<file path="src/rtl/ili9341_parallel_8bit_rx_if.sv">
// Bus bundle between an ILI9341 8080-style host and the parallel-write sink.
// master = LCD host side (drives the strobes), slave = the receiver.
interface ili9341_parallel_8bit_rx_if;
    logic        lcd_rst;
    logic        lcd_cs;
    logic        lcd_rs;
    logic        lcd_wr;
    logic        lcd_rd;
    logic [7:0]  lcd_data;

    logic        pix_valid;
    logic [8:0]  pix_x;
    logic [8:0]  pix_y;
    logic [15:0] pix_color;
    logic        frame_done;
    logic        cmd_valid;
    logic [7:0]  cmd_code;
    logic        disp_on;
    logic        sleep_out;
    logic [7:0]  colmod;

    modport master (
        output lcd_rst, lcd_cs, lcd_rs, lcd_wr, lcd_rd, lcd_data,
        input  pix_valid, pix_x, pix_y, pix_color, frame_done,
               cmd_valid, cmd_code, disp_on, sleep_out, colmod
    );

    modport slave (
        input  lcd_rst, lcd_cs, lcd_rs, lcd_wr, lcd_rd, lcd_data,
        output pix_valid, pix_x, pix_y, pix_color, frame_done,
               cmd_valid, cmd_code, disp_on, sleep_out, colmod
    );
endinterface

</file>
<file path="src/rtl/ili9341_parallel_8bit_rx.sv">
// ILI9341 8-bit parallel write sink: synchronizes the host bus, decodes the
// command/parameter stream, tracks the address window and RAM write cursor,
// and emits one RGB565 pixel event per two data bytes.
module ili9341_parallel_8bit_rx #(
    parameter int SYNC_STAGES = 2,
    parameter int WIDTH       = 320,
    parameter int HEIGHT      = 240
) (
    input logic                       clk,
    input logic                       reset,
    ili9341_parallel_8bit_rx_if.slave bus
);
    localparam logic [7:0] CMD_SWRESET = 8'h01;
    localparam logic [7:0] CMD_SLPIN   = 8'h10;
    localparam logic [7:0] CMD_SLPOUT  = 8'h11;
    localparam logic [7:0] CMD_DISPOFF = 8'h28;
    localparam logic [7:0] CMD_DISPON  = 8'h29;
    localparam logic [7:0] CMD_CASET   = 8'h2A;
    localparam logic [7:0] CMD_PASET   = 8'h2B;
    localparam logic [7:0] CMD_RAMWR   = 8'h2C;
    localparam logic [7:0] CMD_COLMOD  = 8'h3A;
    localparam logic [7:0] CMD_RAMWRC  = 8'h3C;

    localparam logic [15:0] EC_INIT     = 16'(WIDTH - 1);
    localparam logic [15:0] EP_INIT     = 16'(HEIGHT - 1);
    localparam logic [15:0] WIDTH_16    = 16'(WIDTH);
    localparam logic [15:0] HEIGHT_16   = 16'(HEIGHT);
    localparam logic [7:0]  COLMOD_INIT = 8'h66;

    localparam logic [1:0] SEL_CASET  = 2'd0;
    localparam logic [1:0] SEL_PASET  = 2'd1;
    localparam logic [1:0] SEL_COLMOD = 2'd2;

    typedef enum logic [1:0] {IDLE, PARAM, PIX_HI, PIX_LO} state_t;

    // Synchronizer chains; the last stage is the one the decoder sees.
    logic [SYNC_STAGES-1:0] cs_sync;
    logic [SYNC_STAGES-1:0] wr_sync;
    logic [SYNC_STAGES-1:0] rst_sync;
    logic [SYNC_STAGES-1:0] rs_sync;
    logic [7:0]             data_sync [SYNC_STAGES];
    logic                   wr_prev;

    logic       init;
    logic       byte_stb;
    logic       rs_s;
    logic [7:0] d_s;
    logic       unused_rd;

    state_t      state, state_nxt;
    logic [1:0]  par_sel, par_sel_nxt;
    logic [2:0]  par_idx, par_idx_nxt;
    logic [7:0]  par_b0, par_b0_nxt;
    logic [7:0]  par_b1, par_b1_nxt;
    logic [7:0]  par_b2, par_b2_nxt;
    logic [7:0]  pix_hi, pix_hi_nxt;
    logic [15:0] sc, sc_nxt, ec, ec_nxt, sp, sp_nxt, ep, ep_nxt;
    logic [15:0] cur_x, cur_x_nxt, cur_y, cur_y_nxt;

    logic        pix_valid, pix_valid_nxt;
    logic [8:0]  pix_x, pix_x_nxt, pix_y, pix_y_nxt;
    logic [15:0] pix_color, pix_color_nxt;
    logic        frame_done, frame_done_nxt;
    logic        cmd_valid, cmd_valid_nxt;
    logic [7:0]  cmd_code, cmd_code_nxt;
    logic        disp_on, disp_on_nxt;
    logic        sleep_out, sleep_out_nxt;
    logic [7:0]  colmod, colmod_nxt;

    assign unused_rd = bus.lcd_rd;

    // Control-line synchronizers idle at their inactive (high) level after reset
    always_ff @(posedge clk) begin
        if (reset) begin
            cs_sync  <= '1;
            wr_sync  <= '1;
            rst_sync <= '1;
            wr_prev  <= 1'b1;
        end else begin
            cs_sync  <= {cs_sync[SYNC_STAGES-2:0], bus.lcd_cs};
            wr_sync  <= {wr_sync[SYNC_STAGES-2:0], bus.lcd_wr};
            rst_sync <= {rst_sync[SYNC_STAGES-2:0], bus.lcd_rst};
            wr_prev  <= wr_sync[SYNC_STAGES-1];
        end
    end

    // Data-path synchronizers, same depth as WR so the byte lines up with its strobe
    always_ff @(posedge clk) begin
        rs_sync      <= {rs_sync[SYNC_STAGES-2:0], bus.lcd_rs};
        data_sync[0] <= bus.lcd_data;
        for (int i = 1; i < SYNC_STAGES; i++) begin
            data_sync[i] <= data_sync[i-1];
        end
    end

    assign init     = reset | ~rst_sync[SYNC_STAGES-1];
    assign byte_stb = wr_sync[SYNC_STAGES-1] & ~wr_prev & ~cs_sync[SYNC_STAGES-1];
    assign rs_s     = rs_sync[SYNC_STAGES-1];
    assign d_s      = data_sync[SYNC_STAGES-1];

    // State register
    always_ff @(posedge clk) begin
        if (init) state <= IDLE;
        else      state <= state_nxt;
    end

    // Next-state: every command restarts the decoder; data bytes step the pixel pair
    always_comb begin
        state_nxt = state;
        if (byte_stb) begin
            if (!rs_s) begin
                case (d_s)
                    CMD_CASET, CMD_PASET, CMD_COLMOD: state_nxt = PARAM;
                    CMD_RAMWR, CMD_RAMWRC:            state_nxt = PIX_HI;
                    default:                          state_nxt = IDLE;
                endcase
            end else begin
                case (state)
                    PIX_HI:  state_nxt = PIX_LO;
                    PIX_LO:  state_nxt = PIX_HI;
                    default: state_nxt = state;
                endcase
            end
        end
    end

    // Output/datapath decode for the accepted byte
    always_comb begin
        par_sel_nxt    = par_sel;
        par_idx_nxt    = par_idx;
        par_b0_nxt     = par_b0;
        par_b1_nxt     = par_b1;
        par_b2_nxt     = par_b2;
        pix_hi_nxt     = pix_hi;
        sc_nxt         = sc;
        ec_nxt         = ec;
        sp_nxt         = sp;
        ep_nxt         = ep;
        cur_x_nxt      = cur_x;
        cur_y_nxt      = cur_y;
        pix_valid_nxt  = 1'b0;
        pix_x_nxt      = pix_x;
        pix_y_nxt      = pix_y;
        pix_color_nxt  = pix_color;
        frame_done_nxt = 1'b0;
        cmd_valid_nxt  = 1'b0;
        cmd_code_nxt   = cmd_code;
        disp_on_nxt    = disp_on;
        sleep_out_nxt  = sleep_out;
        colmod_nxt     = colmod;

        if (byte_stb) begin
            if (!rs_s) begin
                cmd_valid_nxt = 1'b1;
                cmd_code_nxt  = d_s;
                case (d_s)
                    CMD_CASET: begin
                        par_sel_nxt = SEL_CASET;
                        par_idx_nxt = 3'd0;
                    end
                    CMD_PASET: begin
                        par_sel_nxt = SEL_PASET;
                        par_idx_nxt = 3'd0;
                    end
                    CMD_COLMOD: begin
                        par_sel_nxt = SEL_COLMOD;
                        par_idx_nxt = 3'd0;
                    end
                    CMD_RAMWR: begin
                        cur_x_nxt = sc;
                        cur_y_nxt = sp;
                    end
                    CMD_SLPOUT:  sleep_out_nxt = 1'b1;
                    CMD_SLPIN:   sleep_out_nxt = 1'b0;
                    CMD_DISPON:  disp_on_nxt   = 1'b1;
                    CMD_DISPOFF: disp_on_nxt   = 1'b0;
                    CMD_SWRESET: begin
                        par_sel_nxt   = SEL_CASET;
                        par_idx_nxt   = 3'd0;
                        sc_nxt        = 16'd0;
                        ec_nxt        = EC_INIT;
                        sp_nxt        = 16'd0;
                        ep_nxt        = EP_INIT;
                        cur_x_nxt     = 16'd0;
                        cur_y_nxt     = 16'd0;
                        pix_x_nxt     = 9'd0;
                        pix_y_nxt     = 9'd0;
                        pix_color_nxt = 16'd0;
                        disp_on_nxt   = 1'b0;
                        sleep_out_nxt = 1'b0;
                        colmod_nxt    = COLMOD_INIT;
                    end
                    default: ;
                endcase
            end else begin
                case (state)
                    PARAM: begin
                        if (par_idx != 3'd4) par_idx_nxt = par_idx + 3'd1;
                        if (par_sel == SEL_COLMOD) begin
                            if (par_idx == 3'd0) colmod_nxt = d_s;
                        end else begin
                            case (par_idx)
                                3'd0: par_b0_nxt = d_s;
                                3'd1: par_b1_nxt = d_s;
                                3'd2: par_b2_nxt = d_s;
                                3'd3: begin
                                    // A reversed window is dropped, leaving the old one intact
                                    if ({par_b0, par_b1} <= {par_b2, d_s}) begin
                                        if (par_sel == SEL_CASET) begin
                                            sc_nxt = {par_b0, par_b1};
                                            ec_nxt = {par_b2, d_s};
                                        end else begin
                                            sp_nxt = {par_b0, par_b1};
                                            ep_nxt = {par_b2, d_s};
                                        end
                                    end
                                end
                                default: ;
                            endcase
                        end
                    end
                    PIX_HI: pix_hi_nxt = d_s;
                    PIX_LO: begin
                        pix_x_nxt     = cur_x[8:0];
                        pix_y_nxt     = cur_y[8:0];
                        pix_color_nxt = {pix_hi, d_s};
                        pix_valid_nxt = (cur_x < WIDTH_16) && (cur_y < HEIGHT_16);
                        if (cur_x == ec) begin
                            cur_x_nxt = sc;
                            if (cur_y == ep) begin
                                cur_y_nxt      = sp;
                                frame_done_nxt = 1'b1;
                            end else begin
                                cur_y_nxt = cur_y + 16'd1;
                            end
                        end else begin
                            cur_x_nxt = cur_x + 16'd1;
                        end
                    end
                    default: ;
                endcase
            end
        end
    end

    // Window, cursor and output registers, all returned to init state on reset
    always_ff @(posedge clk) begin
        if (init) begin
            par_sel    <= SEL_CASET;
            par_idx    <= 3'd0;
            sc         <= 16'd0;
            ec         <= EC_INIT;
            sp         <= 16'd0;
            ep         <= EP_INIT;
            cur_x      <= 16'd0;
            cur_y      <= 16'd0;
            pix_valid  <= 1'b0;
            pix_x      <= 9'd0;
            pix_y      <= 9'd0;
            pix_color  <= 16'd0;
            frame_done <= 1'b0;
            cmd_valid  <= 1'b0;
            cmd_code   <= 8'h00;
            disp_on    <= 1'b0;
            sleep_out  <= 1'b0;
            colmod     <= COLMOD_INIT;
        end else begin
            par_sel    <= par_sel_nxt;
            par_idx    <= par_idx_nxt;
            sc         <= sc_nxt;
            ec         <= ec_nxt;
            sp         <= sp_nxt;
            ep         <= ep_nxt;
            cur_x      <= cur_x_nxt;
            cur_y      <= cur_y_nxt;
            pix_valid  <= pix_valid_nxt;
            pix_x      <= pix_x_nxt;
            pix_y      <= pix_y_nxt;
            pix_color  <= pix_color_nxt;
            frame_done <= frame_done_nxt;
            cmd_valid  <= cmd_valid_nxt;
            cmd_code   <= cmd_code_nxt;
            disp_on    <= disp_on_nxt;
            sleep_out  <= sleep_out_nxt;
            colmod     <= colmod_nxt;
        end
    end

    // Parameter shadow bytes and the pending high pixel byte carry no reset
    always_ff @(posedge clk) begin
        par_b0 <= par_b0_nxt;
        par_b1 <= par_b1_nxt;
        par_b2 <= par_b2_nxt;
        pix_hi <= pix_hi_nxt;
    end

    assign bus.pix_valid  = pix_valid;
    assign bus.pix_x      = pix_x;
    assign bus.pix_y      = pix_y;
    assign bus.pix_color  = pix_color;
    assign bus.frame_done = frame_done;
    assign bus.cmd_valid  = cmd_valid;
    assign bus.cmd_code   = cmd_code;
    assign bus.disp_on    = disp_on;
    assign bus.sleep_out  = sleep_out;
    assign bus.colmod     = colmod;
endmodule

</file>
<file path="src/flat_wrapper.sv">
// flat-port wrapper written by rule: the top's interface ports become plain ports
module ili9341_parallel_8bit_rx_flat 
#(
    parameter int SYNC_STAGES = 2,
    parameter int WIDTH       = 320,
    parameter int HEIGHT      = 240
)
  (clk, reset, bus_lcd_rst, bus_lcd_cs, bus_lcd_rs, bus_lcd_wr, bus_lcd_rd, bus_lcd_data, bus_pix_valid, bus_pix_x, bus_pix_y, bus_pix_color, bus_frame_done, bus_cmd_valid, bus_cmd_code, bus_disp_on, bus_sleep_out, bus_colmod);
  ili9341_parallel_8bit_rx_if bus_i ();
  input logic clk;
  input logic reset;
  input wire logic [$bits(bus_i.lcd_rst)-1:0] bus_lcd_rst;
  input wire logic [$bits(bus_i.lcd_cs)-1:0] bus_lcd_cs;
  input wire logic [$bits(bus_i.lcd_rs)-1:0] bus_lcd_rs;
  input wire logic [$bits(bus_i.lcd_wr)-1:0] bus_lcd_wr;
  input wire logic [$bits(bus_i.lcd_rd)-1:0] bus_lcd_rd;
  input wire logic [$bits(bus_i.lcd_data)-1:0] bus_lcd_data;
  output wire logic [$bits(bus_i.pix_valid)-1:0] bus_pix_valid;
  output wire logic [$bits(bus_i.pix_x)-1:0] bus_pix_x;
  output wire logic [$bits(bus_i.pix_y)-1:0] bus_pix_y;
  output wire logic [$bits(bus_i.pix_color)-1:0] bus_pix_color;
  output wire logic [$bits(bus_i.frame_done)-1:0] bus_frame_done;
  output wire logic [$bits(bus_i.cmd_valid)-1:0] bus_cmd_valid;
  output wire logic [$bits(bus_i.cmd_code)-1:0] bus_cmd_code;
  output wire logic [$bits(bus_i.disp_on)-1:0] bus_disp_on;
  output wire logic [$bits(bus_i.sleep_out)-1:0] bus_sleep_out;
  output wire logic [$bits(bus_i.colmod)-1:0] bus_colmod;
  assign bus_i.lcd_rst = bus_lcd_rst;
  assign bus_i.lcd_cs = bus_lcd_cs;
  assign bus_i.lcd_rs = bus_lcd_rs;
  assign bus_i.lcd_wr = bus_lcd_wr;
  assign bus_i.lcd_rd = bus_lcd_rd;
  assign bus_i.lcd_data = bus_lcd_data;
  assign bus_pix_valid = bus_i.pix_valid;
  assign bus_pix_x = bus_i.pix_x;
  assign bus_pix_y = bus_i.pix_y;
  assign bus_pix_color = bus_i.pix_color;
  assign bus_frame_done = bus_i.frame_done;
  assign bus_cmd_valid = bus_i.cmd_valid;
  assign bus_cmd_code = bus_i.cmd_code;
  assign bus_disp_on = bus_i.disp_on;
  assign bus_sleep_out = bus_i.sleep_out;
  assign bus_colmod = bus_i.colmod;
  ili9341_parallel_8bit_rx #(.SYNC_STAGES(SYNC_STAGES), .WIDTH(WIDTH), .HEIGHT(HEIGHT)) u_core (.clk(clk), .reset(reset), .bus(bus_i));
endmodule
</file>
<file path="config.mk">
export PLATFORM = asap7
export DESIGN_NAME = ili9341_parallel_8bit_rx_flat
export DESIGN_NICKNAME = d
export VERILOG_FILES = /design/src/rtl/ili9341_parallel_8bit_rx_if.sv /design/src/rtl/ili9341_parallel_8bit_rx.sv /design/src/flat_wrapper.sv
export SDC_FILE = /design/constraint.sdc
export NUM_CORES = 1
export LEC_CHECK = 0
export BUFFER_PORTS_ARGS = -buffer_cell BUFx3_ASAP7_75t_R
export CELL_PAD_IN_SITES_DETAIL_PLACEMENT = 0
export CELL_PAD_IN_SITES_GLOBAL_PLACEMENT = 1
export CORE_ASPECT_RATIO = 1.1
export CORE_MARGIN = 1.5
export CORE_UTILIZATION = 44
export CORNER = WC
export DETAILED_ROUTE_END_ITERATION = 8
export PLACE_DENSITY = 0.86
export SYNTH_ARGS = -nofsm -noshare
export SYNTH_HDL_FRONTEND = slang
export SYNTH_SLANG_ARGS = --single-unit
</file>
<file path="constraint.sdc">
# times in ps, capacitances in fF
create_clock -name clk -period 605 [get_ports clk]
set_clock_uncertainty 20 [all_clocks]
set_input_delay 0 -clock clk [delete_from_list [all_inputs] [get_ports clk]]
set_output_delay 0 -clock clk [all_outputs]
set_load 10 [all_outputs]
</file>
==> impl_metrics.toml, run 1 <==
[drt]
first_pass_iters = 4
drt_iter0_drc = 306
route.m3.wl_mm = 1.772
vias_per_cell = 7.453
drc = 0
wirelength_mm = 3.545
via_count = 11370
wl_m4_um = 312
wl_m2_mm = 1.394
ant_nets = 0
wl_per_cell_um = 2.323

[clock_network]
clock-sinks = 215
cts_tree = "built"
h-tree-depth = 1
clk_latency_ps = 146
cts_made_buffers = 27
root_buffer = "BUFx4"
clkTransAtPathRegs_ps = 23
clockBufferDepth = 3

[sta]
min_period_ps = 583.7
hold_violations = 0
setup-tns-final_ps = 0
maxSlewViolCount = 0
tightest_slew_ps = 282.5
max_slew_margin_pct = 11.71
post-route-period-util_pct = 96.48
grt_setup_unrepaired = "false"
setup_violations = 0
timing.fmax_mhz = 1713

[logic_synthesis]
syn_inst = 1216
synth_most_common_cell = "DFFHQNx1"
synth.area.top_cells = "DFFHQNx1 41%, AO21x1 6.5%, BUFx2 5.6%, AND2x2 5.5%, AND4x1 4.9%"
yosysWarnings = 1
yosys.area.top_type = "DFFHQNx1"
avgSynthCellArea_um2 = 0.1262
synth_nets = 1231
syn_area_um2 = 153.5
synth_seq_cells = 215
async_flop_share_pct = 0
ys_seq_area_share_pct = 40.85
synth_top_area_share_pct = 40.85
synth.distinct_cells = 36
synth_ff_type = "DFFHQNx1"
yosys-top-cells-count = "215 x DFFHQNx1, 167 x INVx1, 117 x BUFx2, 114 x AO21x1, 97 x AND2x2"

[critical_path]
reg2regPathDepth = 9
critPathCaptureType = "register"
worstPathRequired_ps = 705
critPathMaxFanout = 27
cp-start-kind = "register"
path_buf_inv = 1
path_class = "reg2reg"
max_stage_delay_ps = 89
r2r_slack_ps = 21
worstSetupStartpoint = "u_core.par_b2[2]"
r2r-start = "u_core.par_b2[2]"
path_delay_family = "compound AO/OA/AOI/OAI gates"
path_cells = "XNOR2x2 -> OA211x2 -> AND2x2 -> OA21x2 -> OR5x1 -> OAI21x1 -> BUFx6f -> AND4x1 -> AO21x1"
slowest_stage = "DFFHQNx1"
crit_arrival_ps = 684
rr_endpoint = "u_core.sc[14]"

[place]
place_congestion = 0.5791
port_buffers = 68
hpwl_mm = 2.465
place_inst = 1384
place_area_um2 = 160.8

[power_and_ir_drop]
total_leakage_power_nw = 2555
internal_power_mw = 0.5196
finalPower_mw = 0.6628
combPwrFrac_pct = 5.2
seqPwrFrac_pct = 50.5
ir_drop_mv = 1.277
p_sw_mw = 0.1406
power_density_mw_per_mm2 = 3786
p_clk_share_pct = 44.3
switching_share_pct = 21.22

[final_layout]
fin_nets = 1376
final_util_pct = 50.69
final_layout_size_suffix_gt1_share_pct = 40.01
postLayoutCellArea_um2 = 175.1
num_antenna_cells = 0
fillers = 1672
syn_to_final_growth_pct = 14.06
final_cells = 1526

[worst_hold_path]
holdPathEnd = "u_core.data_sync[0][6]"
min_path_cells = 8
hold_path.class = "in2reg"
hold_start = "bus_lcd_data[6]"

[floorplanning]
rows = 72
ioPinCount = 70
die_x_um = 20.81
core_area_um2 = 345.4
die_area_um2 = 470.0
start_util_pct = 44.44
die_h_um = 22.59

[grt]
grt_first_pass_wirelength_mm = 5.390
grt_usage_pct = 8.859
grt_pass1_vias = 10260
grt_max_degree = 121
overflow = 0

[run]
maxCapViolCount = 0

[run_status]
status = "complete, no violations"
## worst max path at each step
stage,slack [ps],cells after the start,endpoint
global route,8,9,u_core.sc[12]
detailed placement,10,9,u_core.ep[4]
global placement,18,9,u_core.ep[4]
finish,21,9,u_core.sc[14]
floorplan,-71,10,u_core.cur_x[15]
CTS,6,9,u_core.ep[4]
## power by group through the flow
stage	sequential (mW)	combinational [mW]	clock (mW)
after detailed placement	0.346	0.0259	0
after global placement	0.346	0.0258	0
after CTS	0.335	0.0332	0.294
after floorplan	0.345	0.0214	0
final	0.335	0.0347	0.293
after global routing	0.335	0.0360	0.306
## layout make-up
type                    instances  area (µm²)  share of cell area [%]
inverters                     167       7.305                   4.173
flip-flops and latches        215       62.71                   35.82
repair buffers                238       19.03                   10.87
clock inverters                 1     0.07290                 0.04164
well taps                     144       4.199                   2.399
multi-input cells             712       74.49                   42.55
clock buffers                  49       7.261                   4.148
## cell usage in the layout (no fill, tap or decap), drive strengths merged, types with 24 or more instances in the layout
master,n
BUF,287
NAND2,51
AND2,97
OR3,24
NOR2,41
DFFHQN,215
INV,168
AO21,114
XNOR2,33
OA21,59
AO32,30
AND4,73
OA211,36
## flip-flops by register name, indices dropped and copies added (netlist names), 8 cells and up
signal and count:
u_core.cur_x 16, u_core.par_b2 8, u_core.cur_y 16, u_core.sp 16, u_core.pix_hi 8, u_core.bus.cmd_code 8
u_core.bus.colmod 8, u_core.bus.pix_y 9, u_core.bus.pix_x 9, u_core.ep 16, u_core.data_sync 16, u_core.par_b0 8
u_core.par_b1 8, u_core.ec 16, u_core.sc 16, u_core.bus.pix_color 16
## metal layers
layer  share of wire, %  global-route usage [%]  vias up
M7                    0                       0        -
M6                    0                       0        0
M5                  1.9                   1.348        2
M4                  8.8                   2.033       73
M3                   50                   18.62      624
M2                   39                   20.74     6285
M1                    -                       -     4390
## tightest hold or removal path, stage by stage
cell	delay (ps)
BUFx2	20
BUFx2	23
BUFx2	22
BUFx2	23
BUFx3	21
BUFx2	22
BUFx2	23
BUFx2	23
## metrics by stage
step	setup slack, ps	hold slack (ps)
5_1_grt	7.871	10.74
3_5_place_dp	10.23	-13.05
2_1_floorplan	-70.56	-36.02
6_report	21.29	16.88
4_1_cts	6.280	7.779
3_3_place_gp	17.62	-13.08
## cells by family (layout without fill, tap and decap cells)
kind of cell | after synthesis | after routing | synth area share, %
xor gates and xnor gates | 50 | 50 | 5.234
buffers and inverters | 289 | 455 | 10.68
AOI/OAI and AO/OA | 323 | 323 | 22.64
and+or+nand+nor | 337 | 337 | 20.43
adders and majority gates | 2 | 2 | 0.1710
DFF | 215 | 215 | 40.85
## what timing repair did
action,4_1_cts,5_1_grt
hold buffers,87,0
endpoints found under the hold margin,35,0
setup buffers,0,5
setup endpoints to repair,0,40
resized for setup,0,6
No activity file was read; power rests on OpenSTA's default activity.
==> inputs of run 2 (changes only) <==
Settings changed: CORE_UTILIZATION 44 to 35, PLACE_DENSITY 0.86 to 0.73, SKIP_LAST_GASP set to 1.
Clock period 605 ps to 510 ps, I/O delays scaled along.
==> run 2 against run 1 <==
The run now ends with negative setup slack unresolved; maximum frequency rose by 1.7%; clock-buffer cell count fell by 29; via count rose by 1.9%; critical path depth fell by 1; register-to-register slack got worse by 85 ps; global-route usage fell by 1.1 points; core utilization fell by 7.6 points.
==> impl_metrics.toml, run 2 (same netlist as run 1, synthesis figures left out) <==
[drt]
ant_nets = 0
route.m3.wl_mm = 1.827
wl_m2_mm = 1.586
drc = 0
via_count = 11590
first_pass_iters = 4
wirelength_mm = 3.782
vias_per_cell = 7.175
drt_iter0_drc = 283
wl_per_cell_um = 2.342
wl_m4_um = 262

[critical_path]
cp-start-kind = "register"
path_cells = "OR5x2 -> OR4x2 -> OR3x2 -> OR4x2 -> OR3x1 -> XNOR2x1 -> AO221x1 -> OA211x2"
max_stage_delay_ps = 93
crit_arrival_ps = 663
slowest_stage = "OR5x2"
path_delay_family = "simple AND/OR/NAND/NOR gates"
cp_common_cell = "OR4x2"
path_buf_inv = 0
critPathCaptureType = "register"
critPathMaxFanout = 2
worstPathRequired_ps = 599
path_class = "reg2reg"

[clock_network]
h-tree-depth = 1
clk_latency_ps = 117
clockBufferDepth = 3
cts_made_buffers = 14
cts_tree = "built"
clkTransAtPathRegs_ps = 24
root_buffer = "BUFx8"
clock-sinks = 215

[run]
maxCapViolCount = 0

[floorplanning]
die_area_um2 = 573.3
ioPinCount = 70
die_x_um = 22.97
rows = 80
core_area_um2 = 430.4
start_util_pct = 35.66
die_h_um = 24.96

[power_and_ir_drop]
switching_share_pct = 22.24
p_clk_share_pct = 40.8
p_sw_mw = 0.1670
internal_power_mw = 0.5812
ir_drop_mv = 2.043
total_leakage_power_nw = 2827
power_density_mw_per_mm2 = 4053
finalPower_mw = 0.7510
seqPwrFrac_pct = 52.8
combPwrFrac_pct = 6.3

[run_status]
status = "complete, but fails checks"
violations = "negative setup slack"

[sta]
post-route-period-util_pct = 112.5
min_period_ps = 574.0
timing.fmax_mhz = 1742
setup_ws_ps = -63.98
tightest_slew_ps = 228.6
hold_violations = 0
setup_violations = 92
maxSlewViolCount = 0
grt_setup_unrepaired = "true"
max_slew_margin_pct = 28.56

[place]
place_congestion = 0.5627
place_inst = 1483
place_area_um2 = 169.2
hpwl_mm = 2.625
port_buffers = 68

[grt]
grt_pass1_vias = 10580
overflow = 0
grt_first_pass_wirelength_mm = 5.790
grt_max_degree = 121
grt_usage_pct = 7.804

[final_layout]
syn_to_final_growth_pct = 20.72
fillers = 2123
final_layout_size_suffix_gt1_share_pct = 43.44
multi_input_area_um2 = 75.32
postLayoutCellArea_um2 = 185.3
mostFrequentLayoutCells = "214 x DFFHQNx1, 205 x BUFx2, 167 x INVx1, 114 x AO21x1, 96 x BUFx3"
fin_nets = 1463
final_cells = 1615
num_antenna_cells = 0
regArea_um2 = 62.71
layout_commonest_cell = "DFFHQNx1"

[worst_hold_path]
hold_path.class = "in2reg"
-- run 2: area by class of cell --
cell class	instances	area share (%)
Sequential cell	215	33.84
Inverter	167	3.942
Clock inverter	3	0.2754
Timing Repair Buffer	338	15.99
Tap cell	160	2.518
Clock buffer	20	2.778
Multi-Input combinational cell	712	40.65
-- run 2: worst min-delay path, stage by stage --
cell and delay (ps):
BUFx2 20, BUFx2 23, BUFx3 25, BUFx2 39, OR3x1 31, AO21x1 22, OAI21x1 12
-- run 2: power by group through the flow --
stage,clock (mW),combinational (mW),sequential (mW)
after floorplan,0,0.0271,0.409
after global placement,0,0.0343,0.410
after detailed placement,0,0.0344,0.410
after CTS,0.309,0.0457,0.397
after global routing,0.320,0.0497,0.396
final,0.307,0.0477,0.397
-- run 2: worst paths after layout --
kind	start	to	slack, ps	depth (start not counted)
max	u_core.cur_x[1]	u_core.cur_x[15]	-64	8
max reg2reg	u_core.cur_x[1]	u_core.cur_x[15]	-64	8
min reg2reg	u_core.rst_sync[0]	u_core.rst_sync[1]	42	1
min	reset	u_core.sc[9]	16	7
-- run 2: metal layers --
| layer | part of all wire, % | global-route usage (%) |
|---|---|---|
| M2 | 42 | 18.65 |
| M3 | 48 | 15.99 |
| M4 | 6.9 | 1.599 |
| M5 | 2.5 | 1.462 |
| M6 | 0 | 0 |
| M7 | 0.24 | 0.1673 |
-- run 2: metrics by stage --
step                      worst slack, ps  setup TNS (ps)  util, %  hold WS, ps
after floorplan                    -165.2           -3603        -       -36.02
after detailed placement           -57.94           -3260    39.32       -13.02
after global routing               -72.66           -5056    43.05        16.59
final                              -63.98           -3915    43.05        15.60
after CTS                          -61.24           -3520    42.84        12.64
after global placement             -55.96           -2916    39.32       -13.05
-- run 2: timing repair --
action / 4_1_cts / 5_1_grt
resized for setup: 50 / 11
setup endpoints to repair: 95 / 117
endpoints found under the hold margin: 22 / 0
pin swaps: 36 / 20
hold buffers: 74 / 0
cloned: 14 / 1
setup buffers: 15 / 6
==> inputs of run 3 (changes only) <==
Settings changed: CORE_UTILIZATION 35 to 44, PLACE_DENSITY 0.73 to 0.86.
Clock period 510 ps to 480 ps, I/O delays scaled along.
==> run 3 against run 2 <==
The run still ends with negative setup slack unresolved; wire length grew 3.4%; highest routed layer is now M5; largest cell class unchanged; flip-flop and latch count is the same; cell count increased by 4.6%.
==> impl_metrics.toml, run 3 (same netlist as run 1, synthesis figures left out) <==
[final_layout]
syn_to_final_growth_pct = 25.37
final_layout_size_suffix_gt1_share_pct = 47.09
layout_commonest_cell = "BUFx2"
fin_nets = 1542
mostFrequentLayoutCells = "247 x BUFx2, 214 x DFFHQNx1, 165 x INVx1, 114 x AO21x1, 107 x BUFx3"
final_cells = 1690
num_antenna_cells = 0

[sta]
setup_violations = 105
post-route-period-util_pct = 119.3
hold_violations = 0
max_slew_margin_pct = 44.69
grt_setup_unrepaired = "true"
timing.fmax_mhz = 1746
maxSlewViolCount = 0
setup_ws_ps = -92.79
tightest_slew_ps = 177.0
min_period_ps = 572.8

[power_and_ir_drop]
internal_power_mw = 0.6472
combPwrFrac_pct = 6.3
switching_share_pct = 21.63
seqPwrFrac_pct = 50.7
p_sw_mw = 0.1795
power_density_mw_per_mm2 = 4312
p_clk_share_pct = 43.0
total_leakage_power_nw = 3009
ir_drop_mv = 1.779

[floorplanning]
rows = 72
core_area_um2 = 345.4
die_h_um = 22.59
start_util_pct = 44.44
ioPinCount = 70
die_x_um = 20.81
die_area_um2 = 470.0

[run]
maxCapViolCount = 0

[worst_hold_path]
hold_path.class = "in2reg"
hold_start = "reset"

[drt]
vias_per_cell = 7.213
drt_iter0_drc = 271
via_count = 12190
wl_per_cell_um = 2.314
drc = 0
ant_nets = 0
wirelength_mm = 3.910
first_pass_iters = 4

[critical_path]
crit_arrival_ps = 669
max_stage_delay_ps = 85
path_buf_inv = 3
slowest_stage = "DFFHQNx1"
critPathMaxFanout = 8
path_delay_family = "compound AO/OA/AOI/OAI gates"
cp-start-kind = "register"
critPathCaptureType = "register"
path_class = "reg2reg"
worstSetupStartpoint = "u_core.par_b0[2]"
worstPathRequired_ps = 577
path_cells = "XNOR2x2 -> OA211x2 -> AND2x2 -> OA21x2 -> OR5x1 -> OAI21x1 -> BUFx6f -> BUFx12f -> NAND2x2 -> BUFx6f -> OAI21x1"
r2r-start = "u_core.par_b0[2]"

[clock_network]
clock-sinks = 215
root_buffer = "BUFx4"
clockBufferDepth = 3
h-tree-depth = 1
clk_latency_ps = 147
cts_tree = "built"
cts_made_buffers = 26
clkTransAtPathRegs_ps = 26

[place]
place_inst = 1509
port_buffers = 68
hpwl_mm = 2.643
pre_cts_slack_ps = -88.76
place_congestion = 0.5929

[grt]
grt_usage_pct = 9.798
grt_first_pass_wirelength_mm = 5.894
overflow = 0
grt_pass1_vias = 10900
grt_max_degree = 58

[run_status]
violations = "negative setup slack"
status = "complete, but fails checks"
==> run 3: power by group through the flow <==
stage	Sequential (mW)	Combinational (mW)	Clock (mW)
after CTS	0.421	0.0505	0.358
after global routing	0.421	0.0537	0.375
after floorplan	0.435	0.0287	0
after detailed placement	0.435	0.0372	0
after global placement	0.435	0.0369	0
final	0.421	0.0520	0.357
==> run 3: worst paths after layout <==
path / endpoint / slack [ps] / cells after the start
max: u_core.sc[5] / -93 / 11
min: u_core.sp[9] / 10 / 8
max reg2reg: u_core.sc[5] / -93 / 11
min reg2reg: u_core.rs_sync[1] / 40 / 1
==> run 3: stage by stage <==
stage,setup TNS (ps),cell area [µm²],total power [mW],utilization [%],hold slack (ps)
after floorplan,-6692,156.9,0.4634,-,-36.02
after global placement,-5854,172.8,0.4719,50.02,-13.15
after global routing,-7844,192.4,0.8493,55.72,1.962
after CTS,-7189,191.7,0.8294,55.50,2.993
final,-6897,192.4,0.8297,55.72,9.925
after detailed placement,-6365,172.8,0.4722,50.02,-13.02
==> run 3: per-layer routing <==
layer / GRT usage, % / vias to the layer above / part of all wire, % / wire (µm)
M1: - / 4721 / - / -
M2: 21.77 / 6658 / 36 / 1421
M3: 20.95 / 720 / 51 / 1985
M4: 2.568 / 91 / 10 / 404
M5: 2.000 / 0 / 2.5 / 98
M6: 0 / 0 / 0 / 0
M7: 0 / - / 0 / 0
==> run 3: worst min-delay path: stages <==
cell	delay (ps)
BUFx2	19
BUFx2	22
BUFx2	23
BUFx3	21
BUFx2	44
OR3x1	34
AO21x1	22
OAI21x1	11
==> run 3: layout make-up <==
cell class	count	area, µm²
Tap cell	144	4.199
Inverter	167	7.334
Multi-Input combinational cell	713	75.96
Timing Repair Buffer	404	35.30
Clock buffer	47	6.926
Sequential cell	215	62.71
Fill cell	1674	152.9
==> run 3: timing repair <==
action / 4_1_cts / 5_1_grt
cloned: 16 / 2
hold buffers: 87 / 0
endpoints found under the setup margin: 134 / 137
gates resized for setup: 82 / 20
setup buffers: 26 / 13
endpoints found under the hold margin: 91 / 0
pin swaps: 51 / 35
